`config.mk`:
```
export PLATFORM = ihp-sg13g2
export DESIGN_NAME = io_fetch_unit_flat
export DESIGN_NICKNAME = d
export VERILOG_FILES = /design/src/rtl/io_fetch_if.sv /design/src/rtl/io_fetch_unit.sv /design/src/flat_wrapper.sv
export SDC_FILE = /design/constraint.sdc
export NUM_CORES = 1
export LEC_CHECK = 0
export BUFFER_PORTS_ARGS = -buffer_cell sg13g2_buf_2
export CORE_ASPECT_RATIO = 1.1
export CORE_MARGIN = 24
export CORE_UTILIZATION = 55
export CTS_CLUSTER_DIAMETER = 200
export DETAILED_ROUTE_END_ITERATION = 8
export PLACE_DENSITY = 0.85
export SKIP_LAST_GASP = 1
export SLEW_MARGIN = 20
export SYNTH_ARGS = -nofsm -noshare
export SYNTH_HDL_FRONTEND = slang
export SYNTH_SLANG_ARGS = --single-unit
```
`constraint.sdc`:
```
create_clock -name clk -period 1.5 [get_ports clk]
set_input_delay 0.3 -clock clk [delete_from_list [all_inputs] [get_ports clk]]
set_output_delay 0.3 -clock clk [all_outputs]
set_load 0.005 [all_outputs]
```
`src/rtl/io_fetch_if.sv`:
```
// Command, request, response and output-stream signals of the fetch unit.
// slave = the fetch unit, master = command source / memory / consumer.
interface io_fetch_if #(
   parameter int IO_DATA_WIDTH = 32,
   parameter int IO_ADDR_WIDTH = 32,
   parameter int LEN_WIDTH     = 16
);
   logic                     cmd_valid;
   logic                     cmd_ready;
   logic [IO_ADDR_WIDTH-1:0] cmd_base_addr;
   logic [LEN_WIDTH-1:0]     cmd_len;
   logic                     req_valid;
   logic                     req_ready;
   logic [IO_ADDR_WIDTH-1:0] data_req_addr;
   logic                     rsp_valid;
   logic [IO_DATA_WIDTH-1:0] data_in;
   logic                     out_valid;
   logic                     out_ready;
   logic [IO_DATA_WIDTH-1:0] out_data;
   logic                     busy;
   logic                     done;

   modport slave (
      input  cmd_valid, cmd_base_addr, cmd_len,
      input  req_ready, rsp_valid, data_in, out_ready,
      output cmd_ready, req_valid, data_req_addr,
      output out_valid, out_data, busy, done
   );

   modport master (
      output cmd_valid, cmd_base_addr, cmd_len,
      output req_ready, rsp_valid, data_in, out_ready,
      input  cmd_ready, req_valid, data_req_addr,
      input  out_valid, out_data, busy, done
   );
endinterface

```
`src/rtl/io_fetch_unit.sv`:
```
// Fetches cmd_len consecutive words into a circular buffer with flow control.
// Define IO_FETCH_STALL_CNT_EN to add the stall_cycles counter output.
module io_fetch_unit #(
   parameter int IO_DATA_WIDTH     = 32,
   parameter int IO_ADDR_WIDTH     = 32,
   parameter int DATA_BUFFER_DEPTH = 16,
   parameter int LEN_WIDTH         = 16
) (
   input  logic        clk,
   input  logic        rstn,
   io_fetch_if.slave   bus
`ifdef IO_FETCH_STALL_CNT_EN
   ,
   output logic [31:0] stall_cycles
`endif
);

   localparam int PW = $clog2(DATA_BUFFER_DEPTH);
   localparam int CW = PW + 1;
   localparam logic [CW:0] DEPTH_W = (CW+1)'(DATA_BUFFER_DEPTH);

   typedef enum logic [1:0] {
      IDLE,
      FETCH,
      DRAIN
   } state_e;

   state_e                   state_q;
   logic [IO_ADDR_WIDTH-1:0] addr_q;
   logic [LEN_WIDTH-1:0]     rem_q;
   logic                     cmd_ready_q;
   logic                     busy_q;
   logic                     done_q;

   logic [CW-1:0]            usage_q, usage_d;
   logic [CW-1:0]            outst_q, outst_d;
   logic [PW-1:0]            wptr_q, rptr_q;
   logic [IO_DATA_WIDTH-1:0] mem_q [DATA_BUFFER_DEPTH];

   logic cmd_fire;
   logic room;
   logic req_valid;
   logic req_fire;
   logic rsp_fire;
   logic out_valid;
   logic pop;

   assign cmd_fire  = bus.cmd_valid && cmd_ready_q;
   // Reserve a slot for every in-flight request so responses never overflow.
   assign room      = ({1'b0, usage_q} + {1'b0, outst_q}) < DEPTH_W;
   assign req_valid = (state_q == FETCH) && (rem_q != '0) && room;
   assign req_fire  = req_valid && bus.req_ready;
   assign rsp_fire  = bus.rsp_valid && (outst_q != '0);
   assign out_valid = (usage_q != '0);
   assign pop       = out_valid && bus.out_ready;

   assign usage_d = usage_q + CW'(rsp_fire) - CW'(pop);
   assign outst_d = outst_q + CW'(req_fire) - CW'(rsp_fire);

   assign bus.cmd_ready     = cmd_ready_q;
   assign bus.req_valid     = req_valid;
   assign bus.data_req_addr = addr_q;
   assign bus.out_valid     = out_valid;
   assign bus.out_data      = out_valid ? mem_q[rptr_q] : '0;
   assign bus.busy          = busy_q;
   assign bus.done          = done_q;

   always_ff @(posedge clk or negedge rstn) begin
      if (!rstn) begin
         state_q     <= IDLE;
         addr_q      <= '0;
         rem_q       <= '0;
         cmd_ready_q <= 1'b1;
         busy_q      <= 1'b0;
         done_q      <= 1'b0;
      end else begin
         done_q <= 1'b0;
         unique case (state_q)
            IDLE: begin
               if (cmd_fire) begin
                  addr_q <= bus.cmd_base_addr;
                  rem_q  <= bus.cmd_len;
                  if (bus.cmd_len == '0) begin
                     done_q <= 1'b1;
                  end else begin
                     state_q     <= FETCH;
                     cmd_ready_q <= 1'b0;
                     busy_q      <= 1'b1;
                  end
               end
            end
            FETCH: begin
               if (req_fire) begin
                  addr_q <= addr_q + IO_ADDR_WIDTH'(1);
                  rem_q  <= rem_q - LEN_WIDTH'(1);
                  if (rem_q == LEN_WIDTH'(1)) begin
                     state_q <= DRAIN;
                  end
               end
            end
            DRAIN: begin
               // Looks at next-cycle counts so a final pop ends the command now.
               if (outst_d == '0 && usage_d == '0) begin
                  state_q     <= IDLE;
                  cmd_ready_q <= 1'b1;
                  busy_q      <= 1'b0;
                  done_q      <= 1'b1;
               end
            end
            default: begin
               state_q <= IDLE;
            end
         endcase
      end
   end

   always_ff @(posedge clk or negedge rstn) begin
      if (!rstn) begin
         usage_q <= '0;
         outst_q <= '0;
         wptr_q  <= '0;
         rptr_q  <= '0;
      end else begin
         usage_q <= usage_d;
         outst_q <= outst_d;
         if (rsp_fire) begin
            wptr_q <= wptr_q + PW'(1);
         end
         if (pop) begin
            rptr_q <= rptr_q + PW'(1);
         end
      end
   end

   always_ff @(posedge clk) begin
      if (rsp_fire) begin
         mem_q[wptr_q] <= bus.data_in;
      end
   end

`ifdef IO_FETCH_STALL_CNT_EN
   logic [31:0] stall_q;

   always_ff @(posedge clk or negedge rstn) begin
      if (!rstn) begin
         stall_q <= '0;
      end else if (cmd_fire) begin
         stall_q <= '0;
      end else if (state_q == FETCH && rem_q != '0 &&
                   !req_valid && stall_q != '1) begin
         stall_q <= stall_q + 32'd1;
      end
   end

   assign stall_cycles = stall_q;
`endif

endmodule

```
`src/flat_wrapper.sv`:
```
// flat-port wrapper written by rule: the top's interface ports become plain ports
module io_fetch_unit_flat 
#(
   parameter int IO_DATA_WIDTH     = 32,
   parameter int IO_ADDR_WIDTH     = 32,
   parameter int DATA_BUFFER_DEPTH = 16,
   parameter int LEN_WIDTH         = 16
)
  (clk, rstn, bus_cmd_valid, bus_cmd_base_addr, bus_cmd_len, bus_req_ready, bus_rsp_valid, bus_data_in, bus_out_ready, bus_cmd_ready, bus_req_valid, bus_data_req_addr, bus_out_valid, bus_out_data, bus_busy, bus_done);
  io_fetch_if #(.IO_DATA_WIDTH(IO_DATA_WIDTH), .IO_ADDR_WIDTH(IO_ADDR_WIDTH), .LEN_WIDTH(LEN_WIDTH)) bus_i ();
  input  logic clk;
  input  logic rstn;
  input wire logic [$bits(bus_i.cmd_valid)-1:0] bus_cmd_valid;
  input wire logic [$bits(bus_i.cmd_base_addr)-1:0] bus_cmd_base_addr;
  input wire logic [$bits(bus_i.cmd_len)-1:0] bus_cmd_len;
  input wire logic [$bits(bus_i.req_ready)-1:0] bus_req_ready;
  input wire logic [$bits(bus_i.rsp_valid)-1:0] bus_rsp_valid;
  input wire logic [$bits(bus_i.data_in)-1:0] bus_data_in;
  input wire logic [$bits(bus_i.out_ready)-1:0] bus_out_ready;
  output wire logic [$bits(bus_i.cmd_ready)-1:0] bus_cmd_ready;
  output wire logic [$bits(bus_i.req_valid)-1:0] bus_req_valid;
  output wire logic [$bits(bus_i.data_req_addr)-1:0] bus_data_req_addr;
  output wire logic [$bits(bus_i.out_valid)-1:0] bus_out_valid;
  output wire logic [$bits(bus_i.out_data)-1:0] bus_out_data;
  output wire logic [$bits(bus_i.busy)-1:0] bus_busy;
  output wire logic [$bits(bus_i.done)-1:0] bus_done;
  assign bus_i.cmd_valid = bus_cmd_valid;
  assign bus_i.cmd_base_addr = bus_cmd_base_addr;
  assign bus_i.cmd_len = bus_cmd_len;
  assign bus_i.req_ready = bus_req_ready;
  assign bus_i.rsp_valid = bus_rsp_valid;
  assign bus_i.data_in = bus_data_in;
  assign bus_i.out_ready = bus_out_ready;
  assign bus_cmd_ready = bus_i.cmd_ready;
  assign bus_req_valid = bus_i.req_valid;
  assign bus_data_req_addr = bus_i.data_req_addr;
  assign bus_out_valid = bus_i.out_valid;
  assign bus_out_data = bus_i.out_data;
  assign bus_busy = bus_i.busy;
  assign bus_done = bus_i.done;
  io_fetch_unit #(.IO_DATA_WIDTH(IO_DATA_WIDTH), .IO_ADDR_WIDTH(IO_ADDR_WIDTH), .DATA_BUFFER_DEPTH(DATA_BUFFER_DEPTH), .LEN_WIDTH(LEN_WIDTH)) u_core (.clk(clk), .rstn(rstn), .bus(bus_i));
endmodule
```
# [Word level (Yosys, flattened, before mapping)]
# Memory sizes are Yosys's and may differ from the RTL's.
# Cells that the tools add are included.
[word_totals] reg_bits=71 latch_bits=0 ram_bits=512 mem_bits_ro=0 input_bits=86 output_inout_bits=69 word_cells=75 mem_count=1
[mem_list] name="u_core.mem_q" depth=16 word_bits=32 read_ports=1 rd_clocked_by_memory_dff=0 write_ports=1 line_no="io_fetch_unit.sv:38" rtl="logic [IO_DATA_WIDTH-1:0] mem_q [DATA_BUFFER_DEPTH];"
[classes] add_sub_neg=9 mul=0 div=0 n_lt_le_gt_ge=1 n_eq_ne=8 n_shift=0 mux=27 bitwise=0 n_reduce_logical=19
[ops] cell="two-way mux 32 bit" n=3
[ops] cell="one-hot mux 32 bit (2 select lines)" n=1
[ops] cell="adder 32 x 1 -> 32 bit, second input constant" n=1
[ops] cell="two-way mux 16 bit" n=2
[ops] cell="one-hot mux 16 bit (2 select lines)" n=1
[ops] cell="== test 16 x 1 -> 1 bit, second input constant" n=1
[ops] cell="zero test 16 bit" n=1
[ops] cell="nonzero test 16 bit" n=1
[ops] cell="subtractor 16 x 1 -> 16 bit, second input constant" n=1
[ops] cell="two-way mux 1 bit" n=11
[ops] cell="adder 5 x 1 -> 5 bit" n=2
[ops] cell="zero test 5 bit" n=2
[ops] cell="two-way mux 2 bit" n=5
[ops] cell="nonzero test 5 bit" n=2
[ops] cell="subtractor 5 x 1 -> 5 bit" n=2
[ops] cell="adder 4 x 1 -> 4 bit, second input constant" n=2
[ops] cell="logical AND 1 bit" n=7
[ops] cell="adder 5 x 5 -> 6 bit" n=1
[ops] cell="< comparator 6 x 5 -> 1 bit, second input constant" n=1
[ops] cell="inequality test 2 x 1 -> 1 bit, second input constant" n=3
[ops] cell="one-hot mux 1 bit (2 select lines)" n=3
[ops] cell="one-hot mux 2 bit (3 select lines)" n=1
[ops] cell="AND reduction 5 bit" n=1
[ops] cell="inequality test 2 bit, second input constant" n=2
[ops] cell="other kinds (6)" n=7

# [Longest topological paths before layout]
# Gate-level depths: netlist (run 1).
[depth] depth_word=10 ltp_mapped=12 mapped_depth_nobuf=7

# [Worst setup path after synthesis (run 1)]
# No wires, ideal clock.
[synth_timing] path_kind="reg-to-output" from="register u_core.rptr_q[0]" to="output port bus_out_data[14]" t_arrival_ns=1.295 required_time_ns=1.200 setup_slack_ns=-0.095 path_stages_with_launch=7 n_path_buf=3 path_cell_list="dfrbpq_1 > buf_1 > buf_2 > buf_1 > mux4_1 > mux4_1 > and2_1"
[synth_via] elab_chain_cells=2
[synth_rtl] item="start: declaration" line_no="io_fetch_unit.sv:37" rtl="logic [PW-1:0] wptr_q, rptr_q;"
[synth_rtl] item="start signal: assignment" line_no="io_fetch_unit.sv:130" rtl="rptr_q <= rptr_q + PW'(1);"
[synth_rtl] item="memory read (16 x 32 bit)"
[synth_rtl] item="two-way mux 32 bit" line_no="io_fetch_unit.sv:64" rtl="assign bus.out_data = out_valid ? mem_q[rptr_q] : '0;"
[synth_rtl] item="end: declaration" line_no="flat_wrapper.sv:24" rtl="output wire logic [$bits(bus_i.out_data)-1:0] bus_out_data;"
# Every way passes these cells.

# [Worst setup path after layout (run 1)]
[layout_timing] from="register u_core.rptr_q[0]" to="output port bus_out_data[29]"
# The elaborated chain is that of the path after synthesis.

==> results of run 1 <==
## worst reg2reg max path, delay by kind of cell, from the launching register on
| family | cells | stage delay (ns) |
|---|---|---|
| compound gates | 4 | 0.32 |
| buf+inv | 5 | 0.49 |
| flops | 1 | 0.19 |
| simple gates | 3 | 0.51 |
## routing by layer
layer   vias to the layer above  wire length (um)  part of all wire, %  GRT usage [%]
Metal1                     9325                 -                    -              -
Metal2                    10004             62630                   54          27.72
Metal4                       11              7944                  6.8         0.3198
Metal3                     1052             45910                   39          16.20
Metal5                        -                59                0.051              0
## worst paths after layout
check                                                    startpoint                                        to  slack, ns  depth (start not counted)
min in group asynchronous                                      rstn  u_core.bus.data_req_addr[26]$_DFFE_PN0P_       0.24                          1
hold reg to reg            u_core.bus.data_req_addr[28]$_DFFE_PN0P_  u_core.bus.data_req_addr[28]$_DFFE_PN0P_       0.30                          2
setup / recovery                       u_core.rptr_q[0]$_DFFE_PN0P_                          bus_out_data[29]      -0.32                          7
hold / removal                                        bus_cmd_valid          u_core.bus.cmd_ready$_DFFE_PN1P_       0.16                          3
max in group asynchronous                                      rstn   u_core.bus.data_req_addr[8]$_DFFE_PN0P_       0.77                          3
setup reg to reg                        u_core.rem_q[4]$_DFFE_PN0P_               u_core.rem_q[3]$_DFFE_PN0P_      -0.14                         12
## placed cells by master, fill, tap and decap left out, types with 4 or more instances in the layout
cell      count
dfrbpq_2      9
mux2_1      516
buf_2       198
nand4_1       9
dfrbpq_1    574
and4_1        4
nor3_2        7
nand2_2       8
nand3b_1      5
a21oi_1      21
nand2_1      37
a22oi_1      20
o21ai_1      93
mux4_1      160
nor2_2        8
nor3_1        7
buf_1       227
nor2_1       25
a21o_1       13
nand2b_1     19
nor4_1        8
a21oi_2      47
and2_1       44
xor2_1        4
buf_8        88
nand3_1      30
buf_16      167
nor4_2        9
inv_1        32
tiehi       512
or2_1         9
xnor2_1      11
buf_4        13
and3_1        6
nor2b_1       5
## state kept, by name, summed over array words and instances (netlist names)
name                      count
u_core.mem_q                512
u_core.usage_q                5
u_core.bus.done               1
u_core.wptr_q                 4
u_core.bus.data_req_addr     32
u_core.state_q                2
u_core.bus.cmd_ready          1
u_core.rem_q                 16
u_core.bus.busy               1
u_core.rptr_q                 4
u_core.outst_q                5
## timing repair
action                     4_1_cts  5_1_grt
pin swaps                       33       56
setup endpoints to repair       54      298
setup buffers                   32       81
gates resized for setup         64      193
hold endpoints to repair         0        0
## power breakdown
group | switching [mW] | total [mW] | internal (mW)
clock network | 4.86 | 14.3 | 9.39
registers | 3.05 | 33.8 | 30.8
logic | 8.60 | 23.4 | 14.8
## kinds of logic (layout without fill, tap and decap cells)
logic type / Yosys count / after routing / share of synthesized area [%]
XOR/XNOR: 15 / 15 / 0.4286
flip-flops: 583 / 583 / 56.22
AO/OA/AOI/OAI: 197 / 197 / 3.731
other: 1 / 512 / 0.01429
AND/OR/NAND/NOR: 251 / 251 / 4.622
multiplexers: 676 / 676 / 30.43
buffers and inverters: 278 / 726 / 4.550
## layout make-up
class	instances	area (sq um)
tie	512	3716
sequential	583	28580
inverter	32	176.0
timing repair buffer	596	8883
multi-input combinational	1139	20310
fill	3164	24740
clock buffer	97	4400
clock inverter	1	5.443
==> run metrics, run 1 <==
Detailed Route Iter0 Violations=1379; Worst-Skew Late Latency=0.33 ns; Worst-Margin Slew=0.3553 ns; gp weighted congestion=0.5225; Setup-failing EPs final=between 300 and 400; CTS hold repair buffers=0; top post-synthesis cells by area=dfrbpq_1 56%, mux2_1 18%, mux4_1 12%; number of well taps=0; CP max stage delay=0.24 ns; final hold slack=between 0.15 and 0.2 ns; n_diodes=0; dpl ws=-0.07627 ns; Root Buffer=buf_16; failing checks=max-fanout violations, negative setup slack; antenna violations before repair=0; CTS tree=done; period utilization=121.1%; top cell type's share of synthesized area=between 50% and 60%; Syn Std Cell Area=50800 sq um; outcome=finished with violations; power per cell area=between 1000 and 1500 nW/um^2; fin nets=between 3k and 4k; CTS clk-pin slew, worst paths=0.03 ns; DR pass1 iterations=5; max-fanout violation count=1; critical path peak fanout=8; Req. time, crit path=~1.2 ns; share of cells above drive strength 1=19.05%; relative slew slack=85.83%; vias in the first global route=19.70k; die outline area=between 100000 and 150000 sq um; top_reg_cell synth=dfrbpq_1; Synth top cells by count=583 x dfrbpq_1, 516 x mux2_1, 160 x mux4_1; post-DP HPWL=72850 um; critical path class=flip-flop to output pin; Cell variety after synth=35; final core utilization=roughly 73%; TritonCTS Sinks=583; post-synthesis sequential area ratio=56.22%; area of placed instances=58250 sq um; first-pass GRT wire length=~160000 um; peak supply drop=about 13000 uV; Routed WL=116500 um; grt ovf=0; area leader, netlist=dfrbpq_1; Vias/cell=~6.9; crit path cell chain=buf_16 -> buf_16 -> buf_16 -> mux4_1 -> mux4_1 -> and2_2 -> buf_8; DR DRC count=0; final cell count without fillers=2960; Buf+Inv Stages, Crit Path=4; Layout area overhead=30.06%; post-route setup slack=-0.3164 ns; CP arrival=1.52 ns; shortest period the worst path allows=1.816 ns; post-route cell area=66070 sq um; GRT Overall Usage=a little over a tenth; Most common cell on crit path=buf_16; starting density of the core=between 50% and 60%; Ports=155; Core Area=between 90000 and 100000 sq um; x dimension of the die=~340 um; WL/cell=39.37 um; Synth Instances=2001; worst clock skew=approximately 0.0085 ns; Worst Hold Class=primary input to flip-flop; via count=20.39k; CP Capture Type=output pin; Num CTS Buffers=90; Leak=2241 nW; Routed Antenna Nets=0; synth warn=1; CP delay by family, top=multiplexers; crit path launch type=flip-flop; final hold violations=0; port bufs=154; Max Cap Viol=0; synthesized area per cell=25.39 sq um; Total Power=around 71 mW; Final Max Tran Viols=0; Core Rows=83; Die Height=366.7 um; pin count of the biggest net entering global routing=17; count leader, synth=dfrbpq_1; slowest library cell on the worst path=mux4_1; Seq cells post-synth=between 500 and 600; RSZ-0062 raised after global routing=yes; Inst Count DP=2755; H-tree Lvls=4; Max Fclk=between 500 and 600 MHz; aggregate negative setup slack=-24.10 ns; CTS Buffer Depth=3
Power figures use the tool's default switching activity.
==> inputs of run 2 (changes only) <==
--- a/config.mk
+++ b/config.mk
@@ -9,7 +9,7 @@
 export CORE_ASPECT_RATIO = 1.1
 export CORE_MARGIN = 24
 export CORE_UTILIZATION = 55
-export CTS_CLUSTER_DIAMETER = 200
+export CTS_CLUSTER_DIAMETER = 150
 export DETAILED_ROUTE_END_ITERATION = 8
 export PLACE_DENSITY = 0.85
 export SKIP_LAST_GASP = 1
==> constraint.sdc (replaced) <==
create_clock -name clk -period 1.5 [get_ports clk]
set_input_delay 0 -clock clk [delete_from_list [all_inputs] [get_ports clk]]
set_output_delay 0 -clock clk [all_outputs]
set_load 0.005 [all_outputs]
==> run 2 against run 1 <==
Against the previous run:
- the run still ends with max-fanout violations, negative setup slack unresolved
- worst setup slack improved by 0.22 ns
- clock-buffer cell count is the same
- hold slack lost 0.091 ns
- cell count rose by 1.0%
- critical endpoint is now bus_out_data[20]
- non-clock buffer count rose by 30
- sequential cell count stayed put
- critical path depth did not move
- sequential share of layout area increased by 0.56 points
- critical path type unchanged
- maximum frequency is 14% higher
- power down 3.0%
- via count decreased by 2.1%
==> run metrics, run 2 (synthesis gave the netlist of run 1 again) <==
shortest period the worst path allows=1.597 ns; commonest non-fill, non-tap cell in the layout=dfrbpq_1; Max Fclk=626.1 MHz; pin count of the biggest net entering global routing=17; Largest register FFs=512; Worst-Margin Slew=0.3165 ns; TritonCTS Sinks=slightly below 600; R2R Path Start=u_core.outst_q[0]$_DFF_PN0_; internal reg-to-reg setup slack=-0.02 ns; post-DP HPWL=73140 um; Leak=2263 nW; starting density of the core=55.94%; commonest non-fill, non-tap cells in the layout=577 x dfrbpq_1, 515 x mux2_1, 512 x tiehi; number of well taps=0; port bufs=154; CP startpoint=u_core.rptr_q[0]$_DFFE_PN0P_; CTS tree=done; DR pass1 iterations=6; outcome=finished with violations; final cell count without fillers=2990; Core Rows=83; Root Buffer=buf_16; GRT Overall Usage=11.31%; fillers=3237; grt ovf=0; crit path launch type=flip-flop; Final Max Tran Viols=0; period utilization=106.5%; Worst Setup EP=bus_out_data[20]; first-pass GRT wire length=around 160000 um; vias in the first global route=roughly 20k; area of the multi-input gates=20090 sq um; worst clock skew=0.01077 ns; Core Area=90810 sq um; power per cell area=1063 nW/um^2; Layout area overhead=28.37%; Worst-Skew Late Latency=0.33 ns; CP arrival=1.60 ns; antenna violations before repair=0; gp weighted congestion=0.5210; CTS Buffer Depth=3; FF-to-FF path depth=8; Setup-failing EPs final=23; Routed WL=113500 um; failing checks=max-fanout violations, negative setup slack; Max Cap Viol=0; relative slew slack=87.38%; Die Height=approximately 370 um; n_diodes=0; RSZ-0062 raised after global routing=yes; DR DRC count=0; via count=around 20k; critical path class=flip-flop to output pin; CTS clk-pin slew, worst paths=roughly 0.020 ns; CP Capture Type=output pin; fin nets=3070; Routed Antenna Nets=0; H-tree Lvls=4; post-route setup slack=-0.09719 ns; peak supply drop=15070 uV; final hold violations=0; reg-to-reg critical path endpoint=u_core.mem_q[13][10]$_DFFE_PP_; die outline area=123900 sq um; Req. time, crit path=1.50 ns; Detailed Route Iter0 Violations=1558; Inst Count DP=2746; Total Power=just under 70 mW; final core utilization=71.81%; Num CTS Buffers=90; Ports=approximately 160; x dimension of the die=337.8 um; share of cells above drive strength 1=approximately 17%; Most flops, register=u_core.mem_q; critical path peak fanout=7; Worst Hold Class=primary input to flip-flop; WL/cell=37.95 um; register area=28570 sq um; max-fanout violation count=1; Vias/cell=~6.7
## run 2: final cells by class
type | instances | share of cell area (%)
multi-input combinational | 1139 | 30.80
timing repair buffer | 626 | 12.66
inverter | 32 | 0.2671
clock buffer | 97 | 6.747
sequential | 583 | 43.81
clock inverter | 1 | 0.008347
tie | 512 | 5.698
## run 2: routing by layer
metal | vias to the layer above | track usage [%] | wire length, um
Metal1 | 9391 | - | -
Metal2 | 9709 | 30.04 | 63220
Metal3 | 846 | 16.14 | 44140
Metal4 | 10 | 0.5365 | 6109
Metal5 | - | 0 | 21
## run 2: timing repair
item | in CTS | in global routing
endpoints found under the hold margin | 194 | 5
endpoints found under the setup margin | 158 | 466
gates resized for setup | 77 | 97
pin swaps | 7 | 43
setup buffers | 13 | 52
hold buffers | 84 | 1
## run 2: power by group
group | total (mW) | internal [mW] | switching, mW
clock | 14.2 | 9.39 | 4.76
combinational | 21.3 | 13.2 | 8.08
sequential | 33.9 | 30.8 | 3.07
total | 69.3 | 53.4 | 15.9
## run 2: worst max-delay path, stage by stage (launching register included)
cell      delay (ns)
dfrbpq_2        0.22
buf_16          0.11
buf_16          0.09
buf_2           0.10
mux4_1          0.30
mux4_1          0.26
and2_1          0.11
buf_2           0.08
## run 2: stage by stage
| step | TNS (ns) | instance area (sq um) | hold WS, ns | setup WS [ns] |
|---|---|---|---|---|
| after global routing | -7.000 | 65210 | 0.02850 | -0.2081 |
| after global placement | -0.03582 | 57570 | 0.1720 | -0.007156 |
| after floorplan | 0 | 54510 | 0.09557 | 0.09211 |
| after detailed placement | -0.9330 | 57570 | 0.1809 | -0.04366 |
| after CTS | -0.6448 | 64160 | 0.0005211 | -0.08413 |
| final | -0.2794 | 65210 | 0.06499 | -0.09719 |
## run 2: worst min path at each step
stage                          from                          endpoint  slack (ns)  cells past startpoint
floorplan                      rstn       u_core.bus.busy$_DFFE_PN0P_         0.1                      0
global placement      bus_cmd_valid  u_core.bus.cmd_ready$_DFFE_PN1P_        0.17                      3
detailed placement    bus_cmd_valid  u_core.bus.cmd_ready$_DFFE_PN1P_        0.18                      3
CTS                 bus_data_in[25]     u_core.mem_q[7][25]$_DFFE_PP_      0.0005                      3
global route        bus_data_in[19]     u_core.mem_q[7][19]$_DFFE_PP_        0.03                      3
finish              bus_data_in[19]     u_core.mem_q[7][19]$_DFFE_PP_        0.06                      3
==> inputs of run 3 (changes only) <==
--- a/config.mk
+++ b/config.mk
@@ -11,9 +11,10 @@
 export CORE_UTILIZATION = 55
 export CTS_CLUSTER_DIAMETER = 150
 export DETAILED_ROUTE_END_ITERATION = 8
-export PLACE_DENSITY = 0.85
+export PLACE_DENSITY = 0.82
 export SKIP_LAST_GASP = 1
 export SLEW_MARGIN = 20
 export SYNTH_ARGS = -nofsm -noshare
 export SYNTH_HDL_FRONTEND = slang
 export SYNTH_SLANG_ARGS = --single-unit
+export TNS_END_PERCENT = 30
==> constraint.sdc (replaced) <==
create_clock -name clk -period 1.7 [get_ports clk]
set_input_delay 0 -clock clk [delete_from_list [all_inputs] [get_ports clk]]
set_output_delay 0 -clock clk [all_outputs]
set_load 0.005 [all_outputs]
==> run 3 against run 2 <==
Against the previous run:
- the run ends with max-fanout violations unresolved
- clock skew is 0.0018 ns lower
- power is 16% lower
- via count is 7.7% lower
- cell count is 3.0% lower
- non-clock buffer count is 91 lower
- first-iteration DRC count is 32% lower
- final area is 4.2% lower
- critical path depth stayed put
- utilization is 3.0 points lower
- clock power is 13% lower
- critical path type unchanged
- largest cell class unchanged
- highest routed layer unchanged
==> run metrics, run 3 (synthesis gave the netlist of run 1 again) <==
outcome=finished with violations; failing checks=max-fanout violations; critical path peak fanout=8; Max Fclk=600.2 MHz; period utilization=between 90% and 100%; crit path launch type=flip-flop; Root Buffer=buf_16; Core Rows=83; WL/cell=34.39 um; critical path class=flip-flop to output pin; n_diodes=0; FF-to-FF path depth=8; Setup-failing EPs final=0; Leak=~2300 nW; Logic pwr share=between 20 and 30%; register area=28560 sq um; grt ovf=0; reg-to-reg critical path endpoint=u_core.bus.cmd_ready$_DFFE_PN1P_; Worst-Margin Slew=between 0.3 and 0.4 ns; internal power=45.59 mW; Clk network pwr share=21.3%; max-fanout violation count=1; Inst Count DP=2707; worst clock skew=0.009011 ns; shortest period the worst path allows=1.666 ns; final cell count without fillers=2899; final hold violations=0; antenna violations before repair=0; relative slew slack=approximately 87%; Max Cap Viol=0; DR pass1 iterations=5; Routed WL=99710 um; sequential share of power=50.8%; vias in the first global route=19.42k; CP arrival=approximately 1.7 ns; post-DP HPWL=70730 um; Layout area overhead=22.95%; die outline area=between 100000 and 150000 sq um; post-route setup slack=0.03381 ns; Largest register FFs=512; wire length on Metal3=between 40000 and 50000 um; share of cells above drive strength 1=13.56%; CP Capture Type=output pin; first-pass GRT wire length=roughly 150000 um; dpl ws=between 0.06 and 0.07 ns; CTS clk-pin slew, worst paths=0.02 ns; RSZ-0062 raised after global routing=yes; peak supply drop=12030 uV; Die Height=366.7 um; Total Power=58.33 mW; Worst Hold Class=primary input to flip-flop; power per cell area=933.9 nW/um^2; aggregate negative setup slack=0 ns; port bufs=154; gp weighted congestion=0.5185; Routed Antenna Nets=0; Req. time, crit path=1.70 ns; Switching Fraction=21.83%; H-tree Lvls=4; commonest non-fill, non-tap cell in the layout=dfrbpq_1; area of placed instances=56530 sq um; starting density of the core=between 50% and 60%; via count=18.41k; fin nets=2979; CP startpoint=u_core.rptr_q[0]$_DFFE_PN0P_; commonest non-fill, non-tap cells in the layout=582 x dfrbpq_1, 516 x mux2_1, 512 x tiehi; DR top layer=Metal5; Vias/cell=6.352; Final Max Tran Viols=0; min-delay src=bus_data_in[18]; internal reg-to-reg setup slack=~0.090 ns; x dimension of the die=337.8 um; GRT Overall Usage=10.30%; CTS Buffer Depth=3; post-route cell area=62460 sq um; hold path cells=3; fillers=3569; area of the multi-input gates=19930 sq um; Ports=about 160; Num CTS Buffers=90; Core Area=just over 90000 sq um; pin count of the biggest net entering global routing=17; TritonCTS Sinks=583; Routed Metal4 length=3075 um; sw power=between 10 and 15 mW; Min-Delay Endpoint=u_core.mem_q[4][18]$_DFFE_PP_; R2R Path Start=u_core.rem_q[10]$_DFFE_PN0P_; DRT Metal2 WL=around 54000 um; DR DRC count=0; CTS tree=done; Most flops, register=u_core.mem_q; Worst-Skew Late Latency=0.33 ns; number of well taps=0; Detailed Route Iter0 Violations=1065
==> run 3: changes by cell type in the layout (fill, tap and decap cells not counted), moves of 5 or more <==
cell / change
buf_8: -55
buf_16: -27
buf_1: -23
buf_2: +18
nor2_1: +7
nor2_2: -7
dfrbpq_1: +5
dfrbpq_2: -5
nor4_1: +5
nor4_2: -5
==> run 3: per-layer routing <==
metal | global-route usage, % | vias up
Metal1 | - | 9194
Metal2 | 26.43 | 8728
Metal3 | 15.69 | 489
Metal4 | 0.1926 | 2
Metal5 | 0 | -
==> run 3: cell type report <==
class,instances,share of cell area (%)
Clock buffer,97,7.045
Multi-Input combinational cell,1139,31.91
Tie cell,512,5.950
Sequential cell,583,45.73
Timing Repair Buffer,535,9.075
Inverter,32,0.2789
Clock inverter,1,0.008715
==> run 3: how the worst max path moves through the flow <==
stage / to / slack (ns) / cells past startpoint
after global placement: u_core.mem_q[0][17]$_DFFE_PP_ / 0.14 / 7
final: bus_out_data[26] / 0.03 / 7
after floorplan: u_core.bus.cmd_ready$_DFFE_PN1P_ / 0.29 / 9
after global routing: bus_out_data[20] / -0.08 / 7
after CTS: bus_out_data[2] / -0.04 / 6
after detailed placement: u_core.bus.cmd_ready$_DFFE_PN1P_ / 0.06 / 8
==> run 3: worst max-delay path, cell delays in order, from the launching register on <==
cell,delay [ns]
dfrbpq_1,0.23
buf_8,0.12
buf_4,0.15
buf_4,0.19
mux4_1,0.27
mux4_1,0.21
and2_1,0.09
buf_2,0.08
==> run 3: power by group through the flow <==
stage | clock [mW] | sequential (mW) | combinational [mW]
2_1_floorplan | 0 | 28.5 | 12.3
3_3_place_gp | 0 | 29.4 | 15.7
3_5_place_dp | 0 | 29.7 | 16.0
4_1_cts | 12.5 | 29.6 | 16.3
5_1_grt | 12.9 | 30.1 | 17.4
6_report | 12.4 | 29.6 | 16.3
==> run 3: through the flow <==
step / util (%) / hold WS, ns
after floorplan: - / 0.09557
after global placement: 62.25 / 0.1834
after detailed placement: 62.25 / 0.1980
after CTS: 68.60 / 0.001368
after global routing: 68.78 / 0.01651
final: 68.78 / 0.05187
==> run 3: timing repair <==
item,4_1_cts,5_1_grt
setup buffers,0,12
gates resized for setup,4,15
setup endpoints to repair,17,220
hold endpoints to repair,211,0
hold buffers,82,0
pin swaps,0,7
